===== src/rtl/bsg_mul_op_pkg.sv =====
// ============================================================================
// bsg_mul_op_pkg : op codes and sequencer states for bsg_mul_op_sequencer
// Rev 1.0
// ============================================================================
`default_nettype none

package bsg_mul_op_pkg;

  localparam int OP_WIDTH    = 3;
  localparam int STATE_WIDTH = 3;

  typedef enum logic [OP_WIDTH-1:0] {
    eMul    = 3'd0,
    eMulh   = 3'd1,
    eMulhsu = 3'd2,
    eMulhu  = 3'd3,
    eMulw   = 3'd4
  } mul_op_e;

  typedef enum logic [STATE_WIDTH-1:0] {
    eIdle  = 3'd0,
    eIssue = 3'd1,
    eWait  = 3'd2,
    eFix   = 3'd3,
    eDone  = 3'd4
  } mul_state_e;

  // Mulhsu runs unsigned on the core and is corrected afterwards.
  function automatic logic core_signed(input mul_op_e op);
    return (op == eMulh) || (op == eMulw);
  endfunction

endpackage

`default_nettype wire


===== src/rtl/bsg_mul_result_format.sv =====
// ============================================================================
// bsg_mul_result_format : selects/corrects the architectural result from a full product
// Rev 1.0
// ============================================================================
`default_nettype none

module bsg_mul_result_format
  import bsg_mul_op_pkg::*;
#(
  parameter int width_p = 64
) (
  input  mul_op_e                  op_i,
  input  logic [2*width_p-1:0]     product_i,
  input  logic                     opA_sign_i,
  input  logic [width_p-1:0]       opB_i,
  output logic [width_p-1:0]       result_o
);

  localparam int HALF = width_p / 2;

  logic [width_p-1:0] prod_hi;
  logic [width_p-1:0] prod_lo;
  logic [width_p-1:0] prod_word;
  logic [width_p-1:0] correction;

  always_comb begin
    prod_hi    = product_i[2*width_p-1:width_p];
    prod_lo    = product_i[width_p-1:0];
    prod_word  = {{HALF{product_i[HALF-1]}}, product_i[HALF-1:0]};
    // Unsigned rs2 times signed rs1: a negative rs1 was seen as rs1 + 2^width_p.
    correction = opA_sign_i ? opB_i : '0;
  end

  always_comb begin
    result_o = prod_lo;
    case (op_i)
      eMul:           result_o = prod_lo;
      eMulh, eMulhu:  result_o = prod_hi;
      eMulhsu:        result_o = prod_hi - correction;
      eMulw:          result_o = prod_word;
      default:        result_o = prod_lo;
    endcase
  end

endmodule

`default_nettype wire


===== src/rtl/bsg_mul_op_sequencer.sv =====
// ============================================================================
// bsg_mul_op_sequencer : issues M-extension multiplies to an iterative core and formats results
// Rev 1.0
// ============================================================================
`default_nettype none

module bsg_mul_op_sequencer
  import bsg_mul_op_pkg::*;
#(
  parameter int width_p = 64
) (
  input  logic                    clk_i,
  input  logic                    reset_i,

  output logic                    ready_o,
  input  logic                    v_i,
  input  logic [2:0]              op_i,
  input  logic [width_p-1:0]      opA_i,
  input  logic [width_p-1:0]      opB_i,

  output logic [width_p-1:0]      result_o,
  output logic                    v_o,
  input  logic                    yumi_i,

  input  logic                    core_ready_i,
  output logic                    core_v_o,
  output logic [width_p-1:0]      core_opA_o,
  output logic [width_p-1:0]      core_opB_o,
  output logic                    core_signed_o,
  input  logic [2*width_p-1:0]    core_result_i,
  input  logic                    core_v_i,
  output logic                    core_yumi_o
);

  localparam int HALF = width_p / 2;

  mul_state_e             state_q, state_d;
  mul_op_e                op_q, op_d;
  logic [width_p-1:0]     opa_q, opa_d;
  logic [width_p-1:0]     opb_q, opb_d;
  logic [2*width_p-1:0]   prod_q, prod_d;
  logic [width_p-1:0]     fix_q, fix_d;

  logic [width_p-1:0]     fmt_result;

  bsg_mul_result_format #(
    .width_p (width_p)
  ) u_format (
    .op_i       (op_q),
    .product_i  (prod_q),
    .opA_sign_i (opa_q[width_p-1]),
    .opB_i      (opb_q),
    .result_o   (fmt_result)
  );

  always_ff @(posedge clk_i or posedge reset_i) begin
    if (reset_i) begin
      state_q <= eIdle;
      op_q    <= eMul;
      opa_q   <= '0;
      opb_q   <= '0;
      prod_q  <= '0;
      fix_q   <= '0;
    end else begin
      state_q <= state_d;
      op_q    <= op_d;
      opa_q   <= opa_d;
      opb_q   <= opb_d;
      prod_q  <= prod_d;
      fix_q   <= fix_d;
    end
  end

  always_comb begin
    state_d     = state_q;
    op_d        = op_q;
    opa_d       = opa_q;
    opb_d       = opb_q;
    prod_d      = prod_q;
    fix_d       = fix_q;
    ready_o     = 1'b0;
    core_v_o    = 1'b0;
    core_yumi_o = 1'b0;
    v_o         = 1'b0;

    case (state_q)
      eIdle: begin
        ready_o = 1'b1;
        if (v_i) begin
          op_d    = mul_op_e'(op_i);
          opa_d   = opA_i;
          opb_d   = opB_i;
          state_d = eIssue;
        end
      end
      eIssue: begin
        core_v_o = 1'b1;
        if (core_ready_i) begin
          state_d = eWait;
        end
      end
      eWait: begin
        core_yumi_o = core_v_i;
        if (core_v_i) begin
          prod_d  = core_result_i;
          state_d = (op_q == eMulhsu) ? eFix : eDone;
        end
      end
      eFix: begin
        fix_d   = fmt_result;
        state_d = eDone;
      end
      eDone: begin
        v_o = 1'b1;
        if (yumi_i) begin
          state_d = eIdle;
        end
      end
      default: begin
        state_d = eIdle;
      end
    endcase
  end

  // Word ops present the low halves sign-extended so the core sees 32x32 signed.
  always_comb begin
    core_signed_o = core_signed(op_q);
    if (op_q == eMulw) begin
      core_opA_o = {{HALF{opa_q[HALF-1]}}, opa_q[HALF-1:0]};
      core_opB_o = {{HALF{opb_q[HALF-1]}}, opb_q[HALF-1:0]};
    end else begin
      core_opA_o = opa_q;
      core_opB_o = opb_q;
    end
  end

  assign result_o = (op_q == eMulhsu) ? fix_q : fmt_result;

endmodule

`default_nettype wire


===== config.mk =====
export PLATFORM = ihp-sg13g2
export DESIGN_NAME = bsg_mul_op_sequencer
export DESIGN_NICKNAME = d
export VERILOG_FILES = /design/src/rtl/bsg_mul_op_pkg.sv /design/src/rtl/bsg_mul_result_format.sv /design/src/rtl/bsg_mul_op_sequencer.sv
export SDC_FILE = /design/constraint.sdc
export NUM_CORES = 1
export LEC_CHECK = 0
export ABC_AREA = 1
export BUFFER_PORTS_ARGS = -buffer_cell sg13g2_buf_4
export CORE_MARGIN = 22
export CORE_UTILIZATION = 56
export CTS_BUF_LIST = sg13g2_buf_8
export DETAILED_ROUTE_END_ITERATION = 12
export PLACE_DENSITY = 0.89
export SYNTH_ARGS = -nofsm -noshare
export SYNTH_HDL_FRONTEND = slang
export SYNTH_SLANG_ARGS = --single-unit

===== constraint.sdc =====
create_clock -name clk_i -period 7.54 [get_ports clk_i]
set_input_delay 1.131 -clock clk_i [delete_from_list [all_inputs] [get_ports clk_i]]
set_output_delay 1.131 -clock clk_i [all_outputs]
set_load 0.01 [all_outputs]

* Word level (Yosys, flattened, before mapping)
Index checks and enable logic that the tools add are counted.
** Operators by class
- $add $sub $neg :: 1
- Equal/unequal tests :: 12
- Multiplexer cells :: 15
- Reduce and logical (&&, ||, !) cells :: 6
** Operator list (number)
- $mux 64 :: 4
- $pmux 64 s3 :: 1
- $sub 64x64->64 :: 1
- $mux 3 :: 5
- $pmux 3 s5 :: 1
- $eq 3x2->1 const B :: 4
- $ne 2x2->1 const B :: 4
- $eq 3x1->1 const B :: 2
- $eq 3x3->1 const B :: 2
- $mux 1 :: 4
- $reduce_and 2->1 :: 2
- $reduce_and 4->1 :: 1
- $logic_not 3->1 :: 1
- $reduce_or 2->1 :: 1
- $logic_or 1x1->1 :: 1
** Word-level totals
- Flip-flop bits (word level) :: 326
- Bits of input ports :: 265
- Word-level logic and storage cells :: 40

* Depth between registers and ports, before layout
Gate-level depths: netlist of the first run.
- Word-level depth :: 4
- Gate-level depth with buffers :: 44
- Mapped depth without buffers :: 43

* By module
A second synthesis of the first run with hierarchy kept.
** Unflattened totals
- Cells, all modules :: 2407
- Area total of the unflattened synthesis :: 34686.4 um^2
** Modules (own cells, without submodules)
- bsg_mul_op_sequencer :: times used 1, cells each 1424, area each 26207.2 um^2, seq. area each 15970.3 um^2
- bsg_mul_result_format :: times used 1, cells each 983, area each 8479.2 um^2, seq. area each 0.0 um^2

* Worst setup path before layout of the first run
Ideal clock, no wire load.
- Path type :: input -> output
- Start point :: input core_v_i
- End point :: output core_yumi_o
- Arrival time :: 1.617 ns
- Required time :: 6.409 ns
- Setup slack :: 4.792 ns
- Stages :: 5
- Cell sequence :: nand2_1 -> buf_1 -> buf_1 -> buf_1 -> inv_1
** Between the ends
- Cells in the longest elaborated chain, start to end :: 1
** RTL lines
- start: declaration :: line bsg_mul_op_sequencer.sv:31 : input logic core_v_i,
- $mux 1 :: line bsg_mul_op_sequencer.sv:86 : case (state_q)
- end: declaration :: line bsg_mul_op_sequencer.sv:32 : output logic core_yumi_o
No other way between the ends.

* Final worst setup path of the first run
- Start point :: register op_q[2]
- End point :: output result_o[49]
** Between the ends
- Cells in the longest elaborated chain, start to end :: 4
- Elaborated cells on any way between the ends :: 7
- Those cells by class :: 4 x eq/ne; 2 x mux; 1 x reduce/logical
** RTL lines
- start: declaration :: line bsg_mul_op_sequencer.sv:38 : mul_op_e op_q, op_d;
- start signal: assignment :: line bsg_mul_op_sequencer.sv:59 : op_q <= eMul;
- start signal: assignment :: line bsg_mul_op_sequencer.sv:66 : op_q <= op_d;
- $eq 3x1->1 / $eq 3x2->1 (equally long branches) :: line bsg_mul_result_format.sv:36 : case (op_i)
- $reduce_or 2->1 :: line bsg_mul_result_format.sv:36
- $pmux 64 s3 :: line bsg_mul_result_format.sv:36
- $mux 64 (*) :: line bsg_mul_op_sequencer.sv:137 : assign result_o = (op_q == eMulhsu) ? fix_q : fmt_result;
- end: declaration :: line bsg_mul_op_sequencer.sv:21 : output logic [width_p-1:0] result_o,
Mark *: on every way between the ends. The rest lies on a longest branch, timed or not.

==> impl_metrics.env, run 1 <==
export IMPL_via_per_inst=6.38
export IMPL_cts_resized=0
export IMPL_cts_path_max_buffers=3
export IMPL_p_leak_nw=1440
export IMPL_rows=64
export IMPL_ys_ff_latch=326
export IMPL_fin_area_mm2=0.0412
export IMPL_slew_violations=0
export IMPL_cts_setup_buffers=0
export IMPL_grt_pass1_vias=18100
export IMPL_final_cell_count_no_fill=2804
export IMPL_drc=0
export IMPL_startpoint="op_q[2]$_DFFE_PP0P_"
export IMPL_die_y_um=287
export IMPL_cp_start_kind="flop"
export IMPL_nets=3062
export IMPL_crit_arrival_ps=2280
export IMPL_hold_buffers=0
export IMPL_grt_max_degree=9
export IMPL_yosysSeqAreaShare_pct=48.3
export IMPL_worstSkewPairLatency_ps=290
export IMPL_numClockSinks=326
export IMPL_die_area_mm2=0.0824
export IMPL_grt_ovfl_total=0
export IMPL_synthCells=2259
export IMPL_skew_ps=10.2
export IMPL_via_count=17900
export IMPL_nWellTaps=0
export IMPL_syn_nets=2524
export IMPL_dp_cells=2745
export IMPL_final_common_cell="buf_4"
export IMPL_crit_fanout=8
export IMPL_grt_pass1_wl_mm=129
export IMPL_cts_max_level=3
export IMPL_core_area_mm2=0.0588
export IMPL_endpoint_kind="primary output"
export IMPL_r2r_start="opa_q[63]$_DFFE_PP0P_"
export IMPL_die_x_um=287
export IMPL_yosysUniqueCellTypes=29
export IMPL_dp_hpwl_mm=72.0
export IMPL_crit_required_ps=6410
export IMPL_antenna_cells=0
export IMPL_detail_route_antenna_nets=0
export IMPL_grtUsageTotal_pct=13.4
export IMPL_synth_warnings=1
export IMPL_layout_common_cells="buf_4 (461), inv_1 (345), a21oi_1 (327)"
export IMPL_first_pass_iters=5
export IMPL_worstHoldStart="opa_q[59]$_DFFE_PP0P_"
export IMPL_finalHoldViolCount=0
export IMPL_area_growth_pct=24.6
export IMPL_setup_violations=0
export IMPL_timing_worst_setup_path_type="flop to primary output"
export IMPL_post_route_period_util_pct=45.2
export IMPL_placed_area_mm2=0.0398
export IMPL_clkTransAtPathRegs_ps=30
export IMPL_final_util_pct=70.1
export IMPL_cts_tree="done"
export IMPL_top_level_ports=462
export IMPL_netlist_area_mm2=0.0331
export IMPL_fin_tns_setup_ps=0
export IMPL_rsz0062_at_grt="false"
export IMPL_place_gp_congestion=0.611
export IMPL_seq_area_mm2=0.0160
export IMPL_p_per_area_mw_per_mm2=218
export IMPL_drive_gt1_share_pct=21.6
export IMPL_drt_iter0_drc=1265
export IMPL_wirelength_mm=86.1
export IMPL_multi_input_area_mm2=0.0137
export IMPL_root_buffer="buf_8"
export IMPL_drv_cap=0
export IMPL_wl_per_cell_um=30.7
export IMPL_period_needed_ps=3410
export IMPL_max_freq_mhz=293
export IMPL_initial_utilization_pct=56.3
export IMPL_hold_class="flop to flop"
export IMPL_portBuffers=461
export IMPL_slew_limit_headroom_pct=80.3
export IMPL_antenna_found_initial=0
export IMPL_status="complete, no violations"
export IMPL_numCtsBuffers=50
export IMPL_drv_fanout=0
export IMPL_fill_cells=2611
export IMPL_vdd_drop_max_mv=7.94
export IMPL_worst_pin_slew_ps=493
export IMPL_postSynthAreaPerCell_um2=14.6
-- worst max-delay path, stage by stage, from the launching register on --
cell and delay, ps:
dfrbpq_1 200, inv_1 60, nor3_1 300, buf_1 290
nand2_1 110, inv_1 180, buf_1 230, buf_1 230
a221oi_1 120, o21ai_1 110, buf_4 140
-- worst paths after layout --
check                      slack (ps)  cells after the start                     end
min in group asynchronous        1140                      2   opa_q[18]$_DFFE_PP0P_
max in group asynchronous        4790                      9  prod_q[68]$_DFFE_PP0P_
max reg2reg                      4260                     37   fix_q[60]$_DFFE_PP0P_
max                              4130                     10            result_o[49]
min                               300                      2   opa_q[59]$_DFFE_PP0P_
min reg2reg                       300                      2   opa_q[59]$_DFFE_PP0P_
-- area by class of cell --
cell class | instances | area share [%]
clock inverters | 2 | 0.0264
clock buffers | 57 | 3.26
multi-input cells | 1392 | 33.2
repair buffers | 680 | 20.1
flip-flops and latches | 326 | 38.8
inverters | 347 | 4.61
-- per-stage QoR --
stage                     setup WS [ps]  hold WS, ps  total power, mW
after floorplan                     708          271             6.26
after detailed placement           4320          290             7.95
after CTS                          4120          300             8.97
after global routing               3920          312             9.50
final                              4130          301             9.00
after global placement             4500          284             7.80
-- where the power goes --
part / internal [mW] / switching [mW]
clock network: 0.557 / 0.436
logic: 1.79 / 2.44
registers: 3.45 / 0.319
-- cell families after synthesis --
logic type | Yosys count | share of synthesized area, %
AO/OA/AOI/OAI | 649 | 19.2
flip-flops | 326 | 48.3
AND/OR/NAND/NOR | 630 | 16.1
multiplexers | 109 | 5.98
XOR/XNOR | 4 | 0.176
buffers and inverters | 541 | 10.3
-- sequential cells by signal, summed over array words and instances (netlist names) --
name	cells
opa_q	64
opb_q	64
prod_q	128
state_q	3
op_q	3
fix_q	64
-- cell usage after synthesis (all sizes together) --
library cell    n  share of area, %
nand3          51               1.4
buf           194               4.5
inv           347               5.7
nor2          280               6.1
nor2b          14              0.38
and3            1             0.038
dfrbpq        326                48
xnor2           4              0.18
a21o            8              0.31
nand2b         25              0.77
o21ai         177               4.9
nand3b          8              0.31
and2           65               1.8
mux2          109               6.0
a22oi          90               3.0
nor3           60               1.6
a221oi         42               1.8
nand2         123               3.5
a21oi         332               9.2
nor4            3             0.099
-- metal layers --
layer	wire [µm]	vias up	GRT usage (%)
Metal5	125	-	0
Metal4	4870	23	0.599
Metal3	38600	734	21.5
Metal2	42600	8366	32.9
Metal1	-	8780	-
(Power assumes the default switching activity.)
==> inputs of run 2 (changes only) <==
==> constraint.sdc (replaced) <==
create_clock -name clk_i -period 3.2 [get_ports clk_i]
set_input_delay 0.48 -clock clk_i [delete_from_list [all_inputs] [get_ports clk_i]]
set_output_delay 0.48 -clock clk_i [all_outputs]
set_load 0.01 [all_outputs]
==> run 2 against run 1 <==
The run now ends with negative setup slack unresolved. Clock-buffer cell count stayed put. Core utilization is 1.1 points higher. Sequential share of layout area shrank 0.61 points.
==> impl_metrics.env, run 2 (synthesized netlist as in run 1, its figures left out) <==
export IMPL_nets=3143
export IMPL_grt_util_metal2_pct=33.9
export IMPL_crit_required_ps=3370
export IMPL_grt_ovfl_total=0
export IMPL_antenna_found_initial=0
export IMPL_grt_max_degree=9
export IMPL_cts_max_level=3
export IMPL_max_freq_mhz=309
export IMPL_via_per_inst=6.53
export IMPL_regMostFlops="prod_q"
export IMPL_r2r_start="opa_q[63]$_DFFE_PP0P_"
export IMPL_final_common_cell="buf_4"
export IMPL_p_sw_share_pct=36.1
export IMPL_rrSetupSlack_ps=-40
export IMPL_slowest_delay_ps=230
export IMPL_placed_area_mm2=0.0400
export IMPL_worstSkewPairLatency_ps=300
export IMPL_root_buffer="buf_8"
export IMPL_nWellTaps=0
export IMPL_p_per_area_mw_per_mm2=522
export IMPL_grt_pass1_vias=18000
export IMPL_p_int_mw=14.0
export IMPL_p_switching_mw=7.89
export IMPL_reg2reg_depth=34
export IMPL_clkTransAtPathRegs_ps=30
export IMPL_worst_pin_slew_ps=552
export IMPL_grt_util_metal3_pct=21.7
export IMPL_cp_start_kind="flop"
export IMPL_post_route_period_util_pct=101
export IMPL_wirelength_mm=91.2
export IMPL_skew_ps=12.4
export IMPL_grt_pass1_wl_mm=132
export IMPL_seqPwrFrac_pct=40.8
export IMPL_top_level_ports=462
export IMPL_r2r_end="fix_q[9]$_DFFE_PP0P_"
export IMPL_numCtsBuffers=50
export IMPL_worstHoldStart="opa_q[43]$_DFFE_PP0P_"
export IMPL_grtUsageTotal_pct=13.8
export IMPL_violations="negative setup slack"
export IMPL_hold_buffers=0
export IMPL_die_area_mm2=0.0824
export IMPL_fin_tns_setup_ps=-40.0
export IMPL_initial_utilization_pct=56.3
export IMPL_slew_violations=0
export IMPL_rsz0062_at_grt="true"
export IMPL_p_leak_nw=1420
export IMPL_status="complete, but fails checks"
export IMPL_numClockSinks=326
export IMPL_cts_path_max_buffers=3
export IMPL_slew_limit_headroom_pct=78.0
export IMPL_area_growth_pct=26.6
export IMPL_drc=0
export IMPL_hold_depth=2
export IMPL_timing_worst_setup_path_type="flop to flop"
export IMPL_fin_ws_ps=-40.0
export IMPL_portBuffers=461
export IMPL_via_count=18800
export IMPL_hold_class="flop to flop"
export IMPL_dp_hpwl_mm=74.6
export IMPL_finalHoldViolCount=0
export IMPL_first_pass_iters=5
export IMPL_rows=64
export IMPL_wl_per_cell_um=31.6
export IMPL_crit_fanout=8
export IMPL_antenna_cells=0
export IMPL_drive_gt1_share_pct=21.9
export IMPL_power_share_clock_pct=10.8
export IMPL_fin_area_mm2=0.0419
export IMPL_die_y_um=287
export IMPL_layout_common_cells="buf_4 (464), inv_1 (342), a21oi_1 (326)"
export IMPL_die_x_um=287
export IMPL_core_area_mm2=0.0588
export IMPL_place_gp_congestion=0.614
export IMPL_drv_cap=0
export IMPL_setup_violations=1
export IMPL_grt_use_metal4_pct=0.902
export IMPL_pwr_share_comb_pct=48.4
export IMPL_cts_tree="done"
export IMPL_drv_fanout=0
export IMPL_period_needed_ps=3240
export IMPL_largest_reg_flops=128
export IMPL_crit_arrival_ps=3410
export IMPL_holdWs_ps=296
export IMPL_detail_route_antenna_nets=0
export IMPL_critPathMostFrequentCell="buf_1"
export IMPL_endpoint_kind="flop"
export IMPL_top_usage_layer="Metal2"
export IMPL_slowest_stage="dfrbpq_2"
export IMPL_vdd_drop_max_mv=15.4
export IMPL_drt_iter0_drc=1466
export IMPL_whs_endpoint="opa_q[43]$_DFFE_PP0P_"
==> run 2: worst max path at each step <==
stage | to | depth (start not counted) | slack, ps | startpoint
after floorplan | fix_q[60]$_DFFE_PP0P_ | 41 | 510 | opa_q[63]$_DFFE_PP0P_
after global placement | fix_q[61]$_DFFE_PP0P_ | 43 | 210 | opa_q[63]$_DFFE_PP0P_
after detailed placement | fix_q[61]$_DFFE_PP0P_ | 43 | 30 | opa_q[63]$_DFFE_PP0P_
after global routing | fix_q[9]$_DFFE_PP0P_ | 34 | -190 | opa_q[63]$_DFFE_PP0P_
after CTS | fix_q[61]$_DFFE_PP0P_ | 43 | 2 | opa_q[63]$_DFFE_PP0P_
final | fix_q[9]$_DFFE_PP0P_ | 34 | -40 | opa_q[63]$_DFFE_PP0P_
==> run 2: worst max-delay path: cells and delay by family, from the launching register on <==
family / cells / cell delay (ps)
simple gates: 5 / 570
flops: 1 / 230
buf+inv: 26 / 2000
compound gates: 3 / 330
==> run 2: final cells by class <==
| type | instances | area (µm²) |
|---|---|---|
| Inverter | 347 | 1910 |
| Fill cell | 2504 | 16900 |
| Timing Repair Buffer | 761 | 8920 |
| Clock inverter | 1 | 7.26 |
| Multi-Input combinational cell | 1392 | 13700 |
| Clock buffer | 57 | 1340 |
| Sequential cell | 326 | 16000 |
==> run 2: per-stage QoR <==
| stage | power (mW) | utilization [%] | setup slack (ps) | cells |
|---|---|---|---|---|
| 3_5_place_dp | 18.8 | 68.0 | 28.7 | 2757 |
| 4_1_cts | 21.2 | 70.3 | 1.72 | 2815 |
| 5_1_grt | 22.9 | 71.2 | -185 | 2884 |
| 2_1_floorplan | 14.6 | - | 513 | 2259 |
| 6_report | 21.8 | 71.2 | -40.0 | 2884 |
| 3_3_place_gp | 18.4 | 68.0 | 209 | 2757 |
==> run 2: timing repair <==
item,CTS,global route
setup buffers,0,71
setup endpoints to repair,0,19
gates resized for setup,0,12
==> run 2: power by group through the flow <==
stage,sequential [mW],clock [mW],combinational [mW]
final,8.90,2.36,10.6
after global routing,9.03,2.48,11.4
after CTS,8.89,2.35,9.99
after detailed placement,8.92,0,9.92
after global placement,8.86,0,9.58
after floorplan,8.61,0,6.02
==> run 2: per-layer routing <==
layer | vias up | part of all wire [%] | wire length [µm]
Metal3 | 1109 | 44 | 40300
Metal2 | 8742 | 48 | 43500
Metal1 | 8963 | - | -
Metal4 | 22 | 7.8 | 7130
Metal5 | - | 0.29 | 264
